<file path="config.mk">
export PLATFORM = asap7
export DESIGN_NAME = chemical_safety_responder
export DESIGN_NICKNAME = d
export VERILOG_FILES = /design/src/rtl/chemical_safety_responder.sv
export SDC_FILE = /design/constraint.sdc
export NUM_CORES = 1
export LEC_CHECK = 0
export ABC_AREA = 1
export BUFFER_PORTS_ARGS = -buffer_cell BUFx2_ASAP7_75t_R
export CAP_MARGIN = 20
export CORE_AREA = 1 1 12.5 9.9
export CORNER = TC
export CTS_CLUSTER_DIAMETER = 8
export DETAILED_ROUTE_END_ITERATION = 16
export DIE_AREA = 0 0 13.5 10.9
export MAX_ROUTING_LAYER = M5
export PLACE_DENSITY = 0.49
export SLEW_MARGIN = 30
export SYNTH_ARGS = -nofsm -noshare
export SYNTH_HDL_FRONTEND = slang
export SYNTH_SLANG_ARGS = --single-unit
</file>
<file path="constraint.sdc">
# times in ps, capacitances in fF
create_clock -name clk -period 320 [get_ports clk]
set_clock_uncertainty 5 [all_clocks]
set_input_delay 16 -clock clk [delete_from_list [all_inputs] [get_ports clk]]
set_output_delay 16 -clock clk [all_outputs]
set_load 0.5 [all_outputs]
</file>
<file path="src/rtl/chemical_safety_responder.sv">
// chemical_safety_responder
//   Debounces an alarm request into a latched, acknowledgeable alarm, and
//   debounces a vent-valve request into a valve latch that stays open for a
//   minimum hold time after the request drops. During an unacknowledged alarm
//   the valve is also forced open.
//
// Ports
//   clk          rising-edge clock for all state
//   rst_n        asynchronous active-low reset
//   alarm_req    alarm request level (synchronous to clk)
//   valve_req    vent-valve request level (synchronous to clk)
//   ack          operator acknowledge, sampled every cycle
//   siren        audible alarm drive (high only in ALARM)
//   valve_open   vent valve drive (valve latch OR state==ALARM)
//   alarm_active high in ALARM or ACKED
//   state        IDLE=0, PENDING=1, ALARM=2, ACKED=3
//   alarm_count  accepted alarms, saturating
module chemical_safety_responder #(
  parameter int DEB_CYCLES  = 4,
  parameter int HOLD_CYCLES = 16,
  parameter int CNT_W       = 8
) (
  input  logic             clk,
  input  logic             rst_n,
  input  logic             alarm_req,
  input  logic             valve_req,
  input  logic             ack,
  output logic             siren,
  output logic             valve_open,
  output logic             alarm_active,
  output logic [1:0]       state,
  output logic [CNT_W-1:0] alarm_count
);

  typedef enum logic [1:0] {
    IDLE    = 2'd0,
    PENDING = 2'd1,
    ALARM   = 2'd2,
    ACKED   = 2'd3
  } state_t;

  // Debounce counters hold the number of high samples seen so far, so the
  // accepting edge is the one where the counter already equals DEB_CYCLES-1.
  localparam logic [7:0]       DEB_LAST  = 8'(DEB_CYCLES - 1);
  localparam logic [7:0]       HOLD_INIT = 8'(HOLD_CYCLES);
  localparam logic [CNT_W-1:0] CNT_MAX   = '1;
  localparam logic [CNT_W-1:0] CNT_ONE   = CNT_W'(1);

  state_t           st_q, st_nxt;
  logic [7:0]       adeb_q, adeb_nxt;
  logic [7:0]       vdeb_q, vdeb_nxt;
  logic [7:0]       hold_q, hold_nxt;
  logic             latch_q, latch_nxt;
  logic [CNT_W-1:0] cnt_q, cnt_nxt;
  logic             siren_q, vopen_q, active_q;

  // Alarm FSM next-state and event counter
  always_comb begin
    st_nxt   = st_q;
    adeb_nxt = adeb_q;
    cnt_nxt  = cnt_q;
    case (st_q)
      IDLE: begin
        if (alarm_req) begin
          if (DEB_CYCLES == 1) begin
            st_nxt   = ALARM;
            adeb_nxt = 8'd0;
          end else begin
            st_nxt   = PENDING;
            adeb_nxt = 8'd1;
          end
        end
      end
      PENDING: begin
        if (!alarm_req) begin
          st_nxt   = IDLE;
          adeb_nxt = 8'd0;
        end else if (adeb_q == DEB_LAST) begin
          st_nxt   = ALARM;
          adeb_nxt = 8'd0;
        end else begin
          adeb_nxt = adeb_q + 8'd1;
        end
      end
      // Latched: only ack leaves ALARM, regardless of alarm_req.
      ALARM: begin
        if (ack) st_nxt = ACKED;
      end
      ACKED: begin
        if (!alarm_req) st_nxt = IDLE;
      end
      default: st_nxt = IDLE;
    endcase
    if ((st_nxt == ALARM) && (st_q != ALARM) && (cnt_q != CNT_MAX))
      cnt_nxt = cnt_q + CNT_ONE;
  end

  // Valve debounce and hold. hold_q==0 while latched means "not holding";
  // the first low sample loads the counter, later low samples count it down.
  always_comb begin
    latch_nxt = latch_q;
    vdeb_nxt  = vdeb_q;
    hold_nxt  = hold_q;
    if (!latch_q) begin
      if (valve_req) begin
        if (vdeb_q == DEB_LAST) begin
          latch_nxt = 1'b1;
          vdeb_nxt  = 8'd0;
        end else begin
          vdeb_nxt = vdeb_q + 8'd1;
        end
      end else begin
        vdeb_nxt = 8'd0;
      end
    end else if (valve_req) begin
      hold_nxt = 8'd0;
    end else if (hold_q == 8'd0) begin
      hold_nxt = HOLD_INIT;
    end else if (hold_q == 8'd1) begin
      hold_nxt  = 8'd0;
      latch_nxt = 1'b0;
    end else begin
      hold_nxt = hold_q - 8'd1;
    end
  end

  // State and output registers; outputs are registered from next-state values
  // so they change coincident with the state they describe.
  always_ff @(posedge clk or negedge rst_n) begin
    if (!rst_n) begin
      st_q     <= IDLE;
      adeb_q   <= 8'd0;
      vdeb_q   <= 8'd0;
      hold_q   <= 8'd0;
      latch_q  <= 1'b0;
      cnt_q    <= '0;
      siren_q  <= 1'b0;
      vopen_q  <= 1'b0;
      active_q <= 1'b0;
    end else begin
      st_q     <= st_nxt;
      adeb_q   <= adeb_nxt;
      vdeb_q   <= vdeb_nxt;
      hold_q   <= hold_nxt;
      latch_q  <= latch_nxt;
      cnt_q    <= cnt_nxt;
      siren_q  <= (st_nxt == ALARM);
      vopen_q  <= latch_nxt | (st_nxt == ALARM);
      active_q <= (st_nxt == ALARM) || (st_nxt == ACKED);
    end
  end

  assign state        = st_q;
  assign siren        = siren_q;
  assign valve_open   = vopen_q;
  assign alarm_active = active_q;
  assign alarm_count  = cnt_q;

endmodule

</file>
<file path="asap7_excerpts/config.mk">
# Excerpt of asap7/config.mk
# A value set with ?= is a default, which the design's own settings replace.
export DONT_USE_CELLS          = *x1p*_ASAP7* *xp*_ASAP7*
export DONT_USE_CELLS          += SDF* ICG*
export PLACE_DENSITY ?= 0.60
export MIN_ROUTING_LAYER       ?= M2
export MIN_CLK_ROUTING_LAYER   ?= M4
export MAX_ROUTING_LAYER       ?= M7
</file>
<file path="asap7_excerpts/tech.lef">
# Excerpt of asap7/lef/asap7_tech_1x_201209.lef
LAYER M1
  TYPE ROUTING ;
  DIRECTION VERTICAL ;
  PITCH 0.036 ;
  WIDTH 0.018 ;
END M1
LAYER M2
  TYPE ROUTING ;
  DIRECTION HORIZONTAL ;
  WIDTH 0.018 ;
  PITCH 0.045 0.036 ;
END M2
LAYER M3
  TYPE ROUTING ;
  DIRECTION VERTICAL ;
  PITCH 0.036 ;
  WIDTH 0.018 ;
END M3
LAYER M4
  TYPE ROUTING ;
  DIRECTION HORIZONTAL ;
  PITCH 0.048 ;
  WIDTH 0.024 ;
END M4
LAYER M5
  TYPE ROUTING ;
  DIRECTION VERTICAL ;
  PITCH 0.048 ;
  WIDTH 0.024 ;
END M5
LAYER M6
  TYPE ROUTING ;
  DIRECTION HORIZONTAL ;
  PITCH 0.064 ;
  WIDTH 0.032 ;
END M6
LAYER M7
  TYPE ROUTING ;
  DIRECTION VERTICAL ;
  PITCH 0.064 ;
  WIDTH 0.032 ;
  TYPE ROUTING ;
  DIRECTION VERTICAL ;
END M7
# Excerpt of asap7/lef/asap7sc7p5t_28_R_1x_220121a.lef
SITE asap7sc7p5t
  CLASS CORE ;
  SIZE 0.054 BY 0.270 ;
END asap7sc7p5t
</file>
<file path="asap7_excerpts/setRC.tcl">
# Excerpt of asap7/setRC.tcl
# Resistance in kohm and capacitance in fF, per um of wire. Final timing uses extracted values instead.
set_layer_rc -layer M2 -resistance 4.62311E-02 -capacitance 1.84542E-01
set_layer_rc -layer M3 -resistance 3.63251E-02 -capacitance 1.53955E-01
set_layer_rc -layer M4 -resistance 2.03083E-02 -capacitance 1.89434E-01
set_layer_rc -layer M5 -resistance 1.93005E-02 -capacitance 1.71593E-01
set_layer_rc -layer M6 -resistance 1.18619E-02 -capacitance 1.76146E-01
set_layer_rc -layer M7 -resistance 1.25311E-02 -capacitance 1.47030E-01
set_wire_rc -signal -resistance 3.23151E-02 -capacitance 1.73323E-01
set_wire_rc -clock -resistance 5.13971E-02 -capacitance 1.44549E-01
</file>
<file path="asap7_excerpts/cells.lib">
/* Excerpt of the cell library that the flow read, with its values unchanged. Cells: for some kinds
   of gate, the type with the most instances after synthesis of the first run. Some cells of the
   worst setup path after synthesis of the first run are included. Some of that path's arcs have
   their delay table, in full. All files have the units and conditions of the first. Everything else
   is left out. */
/* asap7/lib/NLDM/asap7sc7p5t_INVBUF_RVT_TT_nldm_220122.lib.gz */
library (asap7sc7p5t_INVBUF_RVT_TT_nldm_211120) {
  delay_model : table_lookup;
  capacitive_load_unit (1,ff);
  leakage_power_unit : "1pW";
  time_unit : "1ps";
  voltage_unit : "1V";
  nom_temperature : 25;
  nom_voltage : 0.7;
  operating_conditions (PVT_0P7V_25C) {
    process : 1;
    temperature : 25;
    voltage : 0.7;
  }
  lu_table_template (delay_template_7x7_x1) {
    variable_1 : input_net_transition;
    variable_2 : total_output_net_capacitance;
  }
  cell (INVx1_ASAP7_75t_R) {
    area : 0.04374;
    leakage_power () {
      value : 51.1588;
    }
    pin (Y) {
      direction : output;
      function : "!A";
    }
    pin (A) {
      direction : input;
      capacitance : 0.619928;
    }
  }
  cell (INVx3_ASAP7_75t_R) {
    area : 0.0729;
    pin (Y) {
      direction : output;
      function : "!A";
      timing () {
        related_pin : "A";
        timing_sense : negative_unate;
        timing_type : combinational;
        cell_rise (delay_template_7x7_x1) {
          index_1 ("5, 10, 20, 40, 80, 160, 320");
          index_2 ("1.44, 2.88, 5.76, 11.52, 23.04, 46.08, 92.16");
          values ( \
            "5.67439, 7.67368, 11.4875, 19.1466, 34.3457, 64.7798, 125.608", \
            "7.34111, 9.49277, 13.3293, 20.9663, 36.239, 66.6244, 127.381", \
            "9.74644, 12.6132, 17.0909, 24.6852, 39.9343, 70.3694, 131.102", \
            "12.9711, 17.0825, 23.2044, 32.3012, 47.6313, 77.7937, 138.528", \
            "17.4145, 23.0968, 31.5099, 44.1466, 62.6598, 93.1157, 153.597", \
            "23.4806, 31.1677, 43.0006, 60.4669, 86.3194, 123.729, 184.515", \
            "31.9777, 42.3692, 58.5089, 82.7628, 118.345, 170.344, 244.917" \
          );
        }
      }
    }
    pin (A) {
      direction : input;
      capacitance : 1.76686;
    }
  }
}
/* asap7/lib/NLDM/asap7sc7p5t_SEQ_RVT_TT_nldm_220123.lib */
library (asap7sc7p5t_SEQ_RVT_TT_nldm_220123) {
  lu_table_template (delay_template_7x7) {
    variable_1 : input_net_transition;
    variable_2 : total_output_net_capacitance;
  }
  cell (DFFASRHQNx1_ASAP7_75t_R) {
    area : 0.37908;
    leakage_power () {
      value : 288.555;
    }
    pin (QN) {
      direction : output;
      function : "IQN";
      timing () {
        related_pin : "CLK";
        timing_sense : non_unate;
        timing_type : rising_edge;
        cell_fall (delay_template_7x7) {
          index_1 ("5, 10, 20, 40, 80, 160, 320");
          index_2 ("0.72, 1.44, 2.88, 5.76, 11.52, 23.04, 46.08");
          values ( \
            "52.3163, 58.133, 67.2161, 80.6453, 102.26, 141.037, 216.121", \
            "54.0278, 59.8579, 68.9454, 82.3745, 103.994, 142.767, 217.848", \
            "57.3852, 63.2169, 72.3062, 85.7377, 107.359, 146.133, 221.215", \
            "63.0432, 68.8819, 77.9739, 91.4094, 113.046, 151.79, 226.828", \
            "71.2421, 77.1001, 86.1947, 99.6339, 121.274, 160.028, 235.072", \
            "82.509, 88.3227, 97.4044, 110.844, 132.466, 171.227, 246.26", \
            "97.6352, 103.419, 112.47, 125.896, 147.549, 186.348, 261.403" \
          );
        }
      }
    }
    pin (CLK) {
      direction : input;
      capacitance : 0.462899;
    }
    pin (D) {
      direction : input;
      capacitance : 0.561679;
    }
    pin (RESETN) {
      direction : input;
      capacitance : 0.73979;
    }
    pin (SETN) {
      direction : input;
      capacitance : 1.07945;
    }
    ff (IQN,IQNN) {
      clear : "!SETN";
      clocked_on : "CLK";
      next_state : "!D";
      preset : "!RESETN";
    }
  }
}
/* asap7/lib/NLDM/asap7sc7p5t_SIMPLE_RVT_TT_nldm_211120.lib.gz */
library (asap7sc7p5t_SIMPLE_RVT_TT_nldm_211120) {
  lu_table_template (delay_template_7x7_x1) {
    variable_1 : input_net_transition;
    variable_2 : total_output_net_capacitance;
  }
  cell (AND2x2_ASAP7_75t_R) {
    area : 0.08748;
    pin (Y) {
      direction : output;
      function : "(A * B)";
      timing () {
        related_pin : "B";
        timing_sense : positive_unate;
        timing_type : combinational;
        cell_fall (delay_template_7x7_x1) {
          index_1 ("5, 10, 20, 40, 80, 160, 320");
          index_2 ("1.44, 2.88, 5.76, 11.52, 23.04, 46.08, 92.16");
          values ( \
            "19.0076, 22.1021, 27.4, 37.0981, 55.9564, 93.4625, 168.359", \
            "20.6979, 23.8095, 29.1045, 38.8141, 57.6798, 95.1968, 170.106", \
            "24.3725, 27.4639, 32.7735, 42.4365, 61.305, 98.8263, 173.737", \
            "30.8326, 34.0313, 39.3245, 49.0644, 67.8802, 105.382, 180.273", \
            "39.9316, 43.3393, 48.9381, 58.8166, 77.7734, 115.191, 190.062", \
            "52.7046, 56.5145, 62.5248, 72.6568, 91.5942, 129.17, 203.843", \
            "70.514, 74.9035, 81.5415, 92.181, 111.274, 148.692, 223.792" \
          );
        }
      }
    }
    pin (A) {
      direction : input;
      capacitance : 0.483326;
    }
    pin (B) {
      direction : input;
      capacitance : 0.526322;
    }
  }
  cell (NAND2x1_ASAP7_75t_R) {
    area : 0.08748;
    leakage_power () {
      value : 91.2355;
    }
    pin (Y) {
      direction : output;
      function : "(!A) + (!B)";
    }
    pin (A) {
      direction : input;
      capacitance : 0.990183;
    }
    pin (B) {
      direction : input;
      capacitance : 0.990331;
    }
  }
  cell (NOR2x1_ASAP7_75t_R) {
    area : 0.08748;
    leakage_power () {
      value : 82.0628;
    }
    pin (Y) {
      direction : output;
      function : "(!A * !B)";
    }
    pin (A) {
      direction : input;
      capacitance : 1.00136;
    }
    pin (B) {
      direction : input;
      capacitance : 1.01718;
    }
  }
}
</file>
# After elaboration in Yosys (flattened, before gate mapping)
# Cells that the tools add are included.
[classes]
add_sub_neg = 4
multipliers = 0
n_div = 0
n_lt_le_gt_ge = 0
n_eq_ne = 11
n_shift = 0
muxes = 21
bitwise_logic = 1
reduce_logical = 7
[op_table]
columns = ["op", "n"]
rows = [
  ["two-way mux 8 bit", 8],
  ["adder 8 x 1 -> 8 bit (second input constant)", 3],
  ["== test 8 x 2 -> 1 bit (second input constant)", 2],
  ["one-hot mux 8 bit (2 select lines)", 1],
  ["two-way mux 2 bit", 5],
  ["== test 2 bit (second input constant)", 4],
  ["== test 8 x 1 -> 1 bit (second input constant)", 1],
  ["zero test 8 bit", 1],
  ["!= test 8 bit (second input constant)", 1],
  ["one-hot mux 2 bit (4 select lines)", 1],
  ["subtractor 8 x 1 -> 8 bit (second input constant)", 1],
  ["two-way mux 1 bit", 6],
  ["!= test 2 bit (second input constant)", 2],
  ["== test 2 x 1 -> 1 bit (second input constant)", 1],
  ["logical AND 1 bit", 2],
  ["zero test 2 bit", 1],
  ["AND reduction 2 bit", 1],
  ["nonzero test 2 bit", 1],
  ["logical OR 1 bit", 1],
  ["OR 1 bit", 1],
]
[totals]
ff_bits = 38
latch_bits = 0
ramBits = 0
rom_bits = 0
inputBits = 5
out_inout_bits = 13
wordCells = 53
memories = 0

# Depth between registers and ports, before layout
# Gate-level depths: netlist of the first run.
[logic_depth]
ltp_word = 7
depth_mapped = 9
mapped_depth_nobuf = 9

# Worst setup path before layout of the first run
# Ideal clock, no wire load.
[synth_path]
kind = "reg-to-reg"
from = "register alarm_active (netlist name)"
to = "register adeb_q[6]"
setup_time_ps = 21.1
t_arrival_ps = 248.3
required_ps = 293.9
slack_ps = 45.6
path_stages_with_launch = 9
path_buffers = 0
period_less_slack_ps = 274.4
cell_sequence = "DFFASRHQNx1 INVx3 AO21x1 INVx1 AND2x2 NAND2x1 NOR2x1 AND2x2 NOR2x1"
[synth_lines]
columns = ["item", "line_no", "source"]
rows = [
  ["end signal, assigned", "142", "adeb_q <= adeb_nxt;"],
  ["end, declared", "50", "logic [7:0] adeb_q, adeb_nxt;"],
]

# Final worst setup path of the first run
[layout_path]
from = "register cnt_q[0], in the netlist alarm_count[0]"
to = "register cnt_q[6], in the netlist alarm_count[6]"
[layout_between]
elab_chain_len = 2
elab_cells_between_ends = 3
classes_between = "add/sub (1); eq/ne (1); reduce/logical (1)"
[layout_rtl]
columns = ["item", "line_no", "source"]
rows = [
  ["start, declared", "54", "logic [CNT_W-1:0] cnt_q, cnt_nxt;"],
  ["start signal, assigned", "146", "cnt_q <= cnt_nxt;"],
  ["parallel branches: the longest is 2 deep, another holds adder 8 x 1 -> 8 bit", "-", ""],
]
# Parallel ways; which one is timed is not known.
# A chain may end at the register's enable or synchronous reset.

# Cells and area after synthesis of the first run, for the excerpt's cell types
[synth_cell_usage]
columns = ["lib_cell", "n", "total_area_um2"]
rows = [
  ["INVx1", 41, 1.793],
  ["DFFASRHQNx1", 37, 14.026],
  ["NAND2x1", 35, 3.062],
  ["NOR2x1", 22, 1.925],
  ["AND2x2", 5, 0.437],
  ["INVx3", 1, 0.073],
  ["other types (26)", 104, 12.612],
  ["total", 245, 33.928],
]

# Slew, load and delay along the worst setup path after synthesis of the first run
# Ideal clock, no wire load.
[synth_path_start]
kind = "reg-to-reg"
launch_clock_arrival_ps = 0.0
[synth_path_arcs]
columns = ["lib_cell", "arc", "edge_in_out", "in_slew_ps", "load_cap_fF", "cell_delay_ps", "out_arrival_ps"]
rows = [
  ["DFFASRHQNx1", "CLK->QN", "rise->fall", 0.0, 5.18, 76.2, 76.2],
  ["INVx3", "A->Y", "fall->rise", 52.8, 4.83, 23.6, 99.9],
  ["AO21x1", "B->Y", "rise->rise", 27.2, 2.47, 27.3, 127.2],
  ["INVx1", "A->Y", "rise->fall", 26.7, 2.65, 19.6, 146.7],
  ["AND2x2", "A->Y", "fall->fall", 23.2, 1.61, 26.9, 173.6],
  ["NAND2x1", "B->Y", "fall->rise", 10.7, 2.16, 16.4, 190.0],
  ["NOR2x1", "B->Y", "rise->fall", 28.6, 2.48, 21.0, 211.0],
  ["AND2x2", "B->Y", "fall->fall", 31.7, 1.00, 27.2, 238.2],
  ["NOR2x1", "A->Y", "fall->rise", 9.1, 0.56, 10.1, 248.3],
]
[synth_capture]
t_arrival_ps = 248.3
required_ps = 293.9
slack_ps = 45.6

==> results of run 1 <==
sequential cells by signal, indices dropped and copies added, names as in the netlist:
register,flops
adeb_q,8
siren,1
alarm_count,8
hold_q,8
valve_open,1
alarm_active,1
state,1
vdeb_q,8
latch_q,1
cells by family after synthesis:
family / after synthesis
and+or+nand+nor: 101
other: 1
xor gates and xnor gates: 10
buffers and inverters: 49
AOI/OAI and AO/OA: 47
DFF: 37
area by class of cell:
| cell class | instances | area [µm²] |
|---|---|---|
| Fill cell | 501 | 59.2 |
| Multi-Input combinational cell | 158 | 17.4 |
| Sequential cell | 37 | 14.0 |
| Inverter | 46 | 2.16 |
| Timing Repair Buffer | 25 | 1.87 |
| Tap cell | 64 | 1.87 |
| Tie cell | 37 | 1.62 |
| Clock buffer | 7 | 0.758 |
timing repair:
| item | 4_1_cts | 5_1_grt |
|---|---|---|
| setup buffers | 0 | 0 |
| hold buffers | 5 | 0 |
| hold endpoints to repair | 45 | 0 |
routing by layer:
| metal | GRT usage [%] | share of wire (%) | wire (µm) |
|---|---|---|---|
| M5 | 1.46 | 2.2 | 12 |
| M7 | - | 0 | 0 |
| M3 | 7.81 | 42 | 230 |
| M4 | 1.89 | 6.5 | 35 |
| M2 | 12.5 | 49 | 264 |
| M6 | - | 0 | 0 |
worst paths after layout:
kind	end	slack, ps	cells past startpoint
hold / removal	siren	-4	2
max in group asynchronous	alarm_count[4]	236	3
setup reg to reg	alarm_count[6]	34	7
min in group clk	vdeb_q[1]	2	4
setup / recovery	alarm_count[6]	34	7
hold reg to reg	hold_q[7]	55	1
power by group:
group | internal, mW | total (mW) | switching, mW
Combinational | 0.105 | 0.241 | 0.136
Clock | 0.0418 | 0.0869 | 0.0451
Sequential | 0.141 | 0.183 | 0.0411
Total | 0.288 | 0.511 | 0.223
worst max-delay path, cell delays in order, from the launching register on:
cell and delay (ps):
DFFASRHQNx1 78, NOR2x1 33, NAND3x1 27, NOR2x1 23, NAND2x1 17, OAI21x1 49, OAI21x1 19, NAND2x1 16
layout by cell type, fill, tap and decap left out:
cell	netlist	layout
OAI21x1	19	19
AOI21x1	5	5
AO32x1	1	1
XNOR2x2	1	1
NOR3x1	3	3
INVx3	1	1
XOR2x2	9	9
INVx6	1	1
TIEHIx1	1	37
NAND2x2	5	5
AND3x1	11	11
BUFx8	0	1
BUFx4	0	5
INVx1	41	41
AND4x1	3	3
BUFx3	0	3
BUFx2	2	23
NAND3x1	11	11
AND3x4	1	1
OR3x1	1	1
NAND2x1	35	35
OR2x2	1	1
AO21x2	2	2
AOI211x1	1	1
DFFASRHQNx1	37	37
OAI22x1	4	4
NOR2x2	3	3
NOR2x1	22	22
AO21x1	9	9
INVx2	3	3
OA21x2	4	4
AO22x1	1	1
OA211x2	1	1
AND2x2	5	5
==> results_dict.tcl, run 1 <==
set metrics [dict create \
    yosys.area.top_type_share_pct 41.3 \
    drc 0 \
    start_util_pct 34.3 \
    rows 32 \
    hpwlAfterDp_um 401 \
    grt_setup_unrepaired "no" \
    dp.cells 362 \
    synth-xor-area-share_pct 4.73 \
    fp.dieW_um 13.5 \
    cp-end-kind "flop" \
    worst_pin_slew_ps 169 \
    postCtsResizedCells 0 \
    syn_to_final_growth_pct 17.0 \
    syn_inst 245 \
    grt_pass1_vias 1955 \
    worstPathRequired_ps 354 \
    crit_arrival_ps 320 \
    fp.dieArea_um2 147 \
    hold_viol 12 \
    core_um2 98.9 \
    synth_cell_types 32 \
    placed_area_um2 38.6 \
    cp-startpoint "alarm_count[0]" \
    synth_comb_area_leader "simple AND/OR/NAND/NOR gates" \
    max_freq_mhz 3500 \
    gp_congestion 0.536 \
    synth-compound-area-share_pct 15.7 \
    drt_iter0_drc 48 \
    yosysTopAreaCell "DFFASRHQNx1" \
    cts.clk_slew.worst_paths_ps 23 \
    insertion_delay_ps 56 \
    pre_cts_ws_ps 34.2 \
    via_count 2195 \
    synth-seq-cells 37 \
    ys_async_sr_fraction_pct 100 \
    ys.flop_type "DFFASRHQNx1" \
    stdcell_area_um2 39.7 \
    ios 18 \
    ys_seq_area_share_pct 41.3 \
    grt_max_degree 38 \
    slew_viol_final 0 \
    tns_ps 0 \
    slew_headroom_pct 47.1 \
    fin_crit_sh_pct 89.3 \
    violations "hold timing" \
    syn-cell-area_um2 33.9 \
    p_leak_nw 26.8 \
    final_core_util_pct 40.1 \
    critPathKind "flop to flop" \
    min_path_type "input port to asynchronous set/reset pin" \
    cts_buffers 5 \
    synthAdderAreaFrac_pct 0 \
    synth_warnings 1 \
    fin_cells 374 \
    routed_wirelength_um 542 \
    p_per_area_nw_per_um2 12900 \
    synth_area_leaders "DFFASRHQNx1 (41%), NAND2x1 (9.0%), OAI21x1 (6.5%), NOR2x1 (5.7%), INVx1 (5.3%)" \
    avgViaCountPerCell 5.87 \
    cts_root_buf "BUFx4" \
    diodes 0 \
    clkSinkCount 37 \
    cp_max_fo 7 \
    drt-pass1-iter-count 2 \
    maxCapViolations 0 \
    drt-wirelength-per-cell_um 1.45 \
    overflow 0 \
    fin_hold_ws_ps -3.73 \
    vdd_drop_max_v 0.00279 \
    die_h_um 10.9 \
    grt_usage_pct 6.23 \
    num-nets-final 315 \
    synth_top_cells_by_count "INVx1 (41), DFFASRHQNx1 (37), NAND2x1 (35), NOR2x1 (22), OAI21x1 (19)" \
    drtAntennaViolNets 0 \
    setup_ws_ps 34.3 \
    htree_levels 2 \
    grt_pass1_wl_um 905 \
    postSynthAreaPerCell_um2 0.138 \
    drive_above_1_share_pct 22.3 \
    min_period_ps 286 \
    portBuffers 17 \
    clockBufferDepth 2 \
    cp-start-kind "flop" \
    p_total_mw 0.511 \
    run_status "finished with violations" \
    synthMostInstantiatedCell "INVx1" \
    rr_startpoint "alarm_count[0]" \
    synth_simple_gate_area_share_pct 30.9 \
    setup_viol 0 \
    cts_tree "built" \
]
No activity file was read; power rests on OpenSTA's default activity.
==> inputs of run 2 (changes only) <==
- GPL_TIMING_DRIVEN: unset -> 0
==> run 2 against run 1 <==
  * Core utilization grew 0.18 points
  * Critical path depth increased by 1
  * Setup slack worse by 13 ps
  * The run now ends clean
  * Sequential power is essentially flat
==> results_dict.tcl, run 2 (synthesis gave the netlist of run 1 again) <==
set metrics [dict create \
    run_status "completed" \
    cp-start-kind "flop" \
    min_path_type "input port to flop" \
    drtAntennaViolNets 0 \
    slew_viol_final 0 \
    crit_chain "INVx3, AO21x1, INVx1, AND2x2, NAND2x1, NOR2x1, AND2x2, NOR2x1" \
    r2r-end "adeb_q[6]" \
    cts_tree "built" \
    die_h_um 10.9 \
    holdPathEnd "vdeb_q[1]" \
    maxCapViolations 0 \
    portBuffers 17 \
    hpwlAfterDp_um 388 \
    drc 0 \
    vdd_drop_max_v 0.00257 \
    via_count 2178 \
    pre_cts_ws_ps 25.0 \
    overflow 0 \
    fp.dieW_um 13.5 \
    fin_hold_ws_ps 2.54 \
    p_per_area_nw_per_um2 12900 \
    htree_levels 2 \
    mostFrequentLayoutCells "INVx1 (41), DFFASRHQNx1 (37), TIEHIx1 (37)" \
    diodes 0 \
    core_um2 98.9 \
    routed_wirelength_um 537 \
    regToRegSetupSlack_ps 21 \
    min_period_ps 299 \
    cp-end-kind "flop" \
    drt-wirelength-per-cell_um 1.43 \
    fin_crit_sh_pct 93.3 \
    tns_ps 0 \
    worst_pin_slew_ps 164 \
    avgViaCountPerCell 5.79 \
    fp.dieArea_um2 147 \
    drive_above_1_share_pct 22.8 \
    fillers 511 \
    final_common_cell "INVx1" \
    holdPathStages 4 \
    grt_pass1_vias 1924 \
    hold_start "valve_req" \
    p_leak_nw 27.0 \
    cts.clk_slew.worst_paths_ps 23 \
    worstPathRequired_ps 354 \
    insertion_delay_ps 56 \
    gp_congestion 0.531 \
    critPathKind "flop to flop" \
    start_util_pct 34.3 \
    setup_ws_ps 21.4 \
    grt_setup_unrepaired "no" \
    grt_max_degree 36 \
    setup_viol 0 \
    cts_buffers 5 \
    grt_usage_pct 6.16 \
    ios 18 \
    cp-startpoint "alarm_active" \
    clkSinkCount 37 \
    drt-pass1-iter-count 3 \
    crit_arrival_ps 332 \
    slew_headroom_pct 48.6 \
    max_freq_mhz 3350 \
    reg2regPathDepth 8 \
    cp_max_fo 7 \
    cts_root_buf "BUFx4" \
    drt_iter0_drc 63 \
    rows 32 \
    num-nets-final 316 \
    critPathSlowestCell "DFFASRHQNx1" \
    rr_startpoint "alarm_active" \
    hold_viol 0 \
    clockBufferDepth 2 \
    slowest_delay_ps 85 \
    syn_to_final_growth_pct 17.5 \
    grt_pass1_wl_um 884 \
]
## run 2: changes by cell type in the layout (fill, tap and decap cells not counted), sizes merged
cell and delta:
BUF +1, INV +1
## run 2: worst max-delay path by stage
| stage | end | slack [ps] | cells past startpoint |
|---|---|---|---|
| after floorplan | adeb_q[6] | 46 | 8 |
| after global placement | adeb_q[6] | 27 | 8 |
| after detailed placement | adeb_q[6] | 25 | 8 |
| after CTS | adeb_q[6] | 22 | 8 |
| after global routing | adeb_q[6] | 8 | 8 |
| final | adeb_q[6] | 21 | 8 |
## run 2: final cells by class
cell class	count	area [µm²]	area share (%)
clock inverters	1	0.0729	0.183
tie cells	37	1.62	4.06
multi-input cells	158	17.4	43.7
flip-flops and latches	37	14.0	35.2
plain buffers	3	0.292	0.731
inverters	46	2.16	5.41
well taps	64	1.87	4.68
clock buffers	7	0.758	1.90
repair buffers	23	1.68	4.20
## run 2: layer usage
layer	track usage [%]	wire length [µm]	up-vias
M4	1.86	32	13
M2	11.8	249	1234
M6	-	0	0
M5	1.66	13	0
M7	-	0	-
M1	-	-	868
M3	8.13	241	63
## run 2: where the power goes
group          leakage (nW)  total [mW]  switching [mW]  internal [mW]
registers              5.50       0.182          0.0406          0.141
logic                  20.5       0.243           0.137          0.106
clock network         0.981      0.0898          0.0468         0.0430
total                  27.0       0.515           0.224          0.291
## run 2: critical path, delay by kind of cell (launching register included)
family	cells	cell delay [ps]
and+or+nand+nor	5	110
DFF	1	85
buffers and inverters	2	49
AOI/OAI and AO/OA	1	31
## run 2: through the flow
step / cells / power, mW / cell area [µm²] / utilization (%)
2_1_floorplan: 281 / 0.396 / 35.5 / -
3_3_place_gp: 362 / 0.429 / 38.6 / 39.0
3_5_place_dp: 362 / 0.429 / 38.6 / 39.0
4_1_cts: 376 / 0.522 / 39.9 / 40.3
5_1_grt: 376 / 0.541 / 39.9 / 40.3
6_report: 376 / 0.515 / 39.9 / 40.3
## run 2: timing repair
| action | 4_1_cts | 5_1_grt |
|---|---|---|
| hold buffers | 6 | 0 |
| resized for setup | 0 | 0 |
| setup buffers | 0 | 0 |
| endpoints found under the hold margin | 45 | 0 |
| setup endpoints to repair | 0 | 0 |
==> inputs of run 3 (changes only) <==
- CORE_AREA: 1 1 12.5 9.9 -> 1 1 10.5 8.3
- DIE_AREA: 0 0 13.5 10.9 -> 0 0 11.5 9.3
- PLACE_DENSITY: 0.49 -> 0.68
==> run 3 against run 2 <==
  * Sequential power about the same
  * Setup slack got worse by 2.8 ps
  * First-iteration DRC count decreased by 25%
  * Design area decreased by 0.84%
  * Clock power decreased by 20%
  * Fmax decreased by 0.92%
  * Combinational power about the same
  * Via count increased by 1.3%
  * Flip-flop and latch count unchanged
  * Critical path depth unchanged
  * Final cell count decreased by 2.4%
  * Critical path type unchanged
  * Critical endpoint unchanged
  * Largest cell class unchanged
  * Highest routed layer unchanged
==> results_dict.tcl, run 3 (synthesis gave the netlist of run 1 again) <==
set metrics [dict create \
    cp-end-kind "flop" \
    portBuffers 17 \
    cts_root_buf "BUFx2" \
    clockBufferDepth 2 \
    fin_hold_ws_ps 7.00 \
    r2r-end "adeb_q[6]" \
    syn_to_final_growth_pct 16.5 \
    critPathSlowestCell "DFFASRHQNx1" \
    hpwlAfterDp_um 381 \
    p_per_area_nw_per_um2 12600 \
    vdd_drop_max_v 0.00385 \
    cts_tree "built" \
    worst_pin_slew_ps 105 \
    maxCapViolations 0 \
    overflow 0 \
    p_total_mw 0.497 \
    fillers 362 \
    die_h_um 9.30 \
    mostFrequentLayoutCells "INVx1 (41), DFFASRHQNx1 (37), TIEHIx1 (37)" \
    tns_ps 0 \
    worstPathRequired_ps 353 \
    cts_buffers 5 \
    start_util_pct 51.1 \
    p_leak_nw 26.8 \
    setup_viol 0 \
    drive_above_1_share_pct 23.5 \
    drt_iter0_drc 47 \
    min_period_ps 301 \
    pre_cts_ws_ps 26.2 \
    grt_pass1_vias 1994 \
    num-nets-final 319 \
    hold_viol 0 \
    via_count 2206 \
    slowest_delay_ps 90 \
    grt_pass1_wl_um 855 \
    cp_max_fo 7 \
    htree_levels 2 \
    diodes 0 \
    grt_usage_pct 7.82 \
    regToRegSetupSlack_ps 19 \
    fin_crit_sh_pct 94.2 \
    crit_chain "INVx3, AO21x1, INVx1, AND2x2, NAND2x1, NOR2x1, AND2x2, NOR2x1" \
    cp-startpoint "alarm_active" \
    cts.clk_slew.worst_paths_ps 41 \
    drt-wirelength-per-cell_um 1.37 \
    slew_viol_final 0 \
    core_um2 66.3 \
    final_common_cell "INVx1" \
    fp.dieArea_um2 107 \
    fp.dieW_um 11.5 \
    ios 18 \
    postCtsResizedCells 0 \
    drtAntennaViolNets 0 \
    clkSinkCount 37 \
    critPathKind "flop to flop" \
    cp-start-kind "flop" \
    rows 26 \
    grt_setup_unrepaired "no" \
    reg2regPathDepth 8 \
    grt_max_degree 24 \
    min_path_type "input port to flop" \
    insertion_delay_ps 55 \
    rr_startpoint "alarm_active" \
    drc 0 \
    max_freq_mhz 3320 \
    crit_arrival_ps 334 \
    gp_congestion 0.513 \
    drt-pass1-iter-count 2 \
    endpoint "adeb_q[6]" \
    avgViaCountPerCell 6.01 \
    slew_headroom_pct 67.1 \
    run_status "completed" \
    setup_ws_ps 18.6 \
    routed_wirelength_um 503 \
]
-- run 3: changes by cell type in the layout (fill, tap and decap cells not counted) --
cell and delta:
BUFx2 +7, BUFx4 -5, INVx4 +3, BUFx8 -1, INVx3 -1
-- run 3: layout make-up --
type / instances / area [µm²] / area share (%)
buffer: 3 / 0.292 / 0.737
clock buffer: 5 / 0.365 / 0.922
clock inverter: 3 / 0.262 / 0.664
inverter: 46 / 2.16 / 5.46
multi-input combinational: 158 / 17.4 / 44.0
sequential: 37 / 14.0 / 35.5
tap: 52 / 1.52 / 3.83
tie: 37 / 1.62 / 4.09
timing repair buffer: 26 / 1.90 / 4.79
-- run 3: through the flow --
| step | utilization, % | instance area (µm²) | cells |
|---|---|---|---|
| after floorplan | - | 35.5 | 281 |
| after global placement | 57.7 | 38.3 | 350 |
| after detailed placement | 57.7 | 38.3 | 350 |
| after CTS | 59.6 | 39.5 | 367 |
| after global routing | 59.6 | 39.5 | 367 |
| final | 59.6 | 39.5 | 367 |
-- run 3: repair_timing --
action | in CTS | in global routing
hold endpoints to repair | 45 | 0
hold buffers | 9 | 0
setup buffers | 0 | 0
-- run 3: worst min-delay path by stage --
stage	cells past startpoint	startpoint	slack [ps]	end
after global placement	1	rst_n	46	adeb_q[1]
after global routing	5	alarm_req	7	adeb_q[0]
after detailed placement	1	rst_n	47	adeb_q[1]
final	5	alarm_req	7	adeb_q[0]
after floorplan	0	rst_n	-10	adeb_q[0]
after CTS	5	alarm_req	5	adeb_q[0]
-- run 3: where the power goes --
part           internal [mW]  switching [mW]  leakage [nW]
clock                 0.0206          0.0514         0.648
combinational          0.107           0.137          20.7
sequential             0.141          0.0406          5.50
total                  0.268           0.229          26.8
-- run 3: critical path, delay by kind of cell (launching register included) --
kind | cells | cell delay [ps]
compound gates | 1 | 30
buf+inv | 2 | 49
flops | 1 | 90
simple gates | 5 | 108
-- run 3: per-layer routing --
metal | part of all wire (%) | routed length, µm | track usage, %
M2 | 45 | 226 | 15.5
M3 | 46 | 230 | 10.6
M4 | 6.8 | 34 | 1.77
M5 | 2.0 | 10 | 1.65
M6 | 0 | 0 | -
M7 | 0 | 0 | -
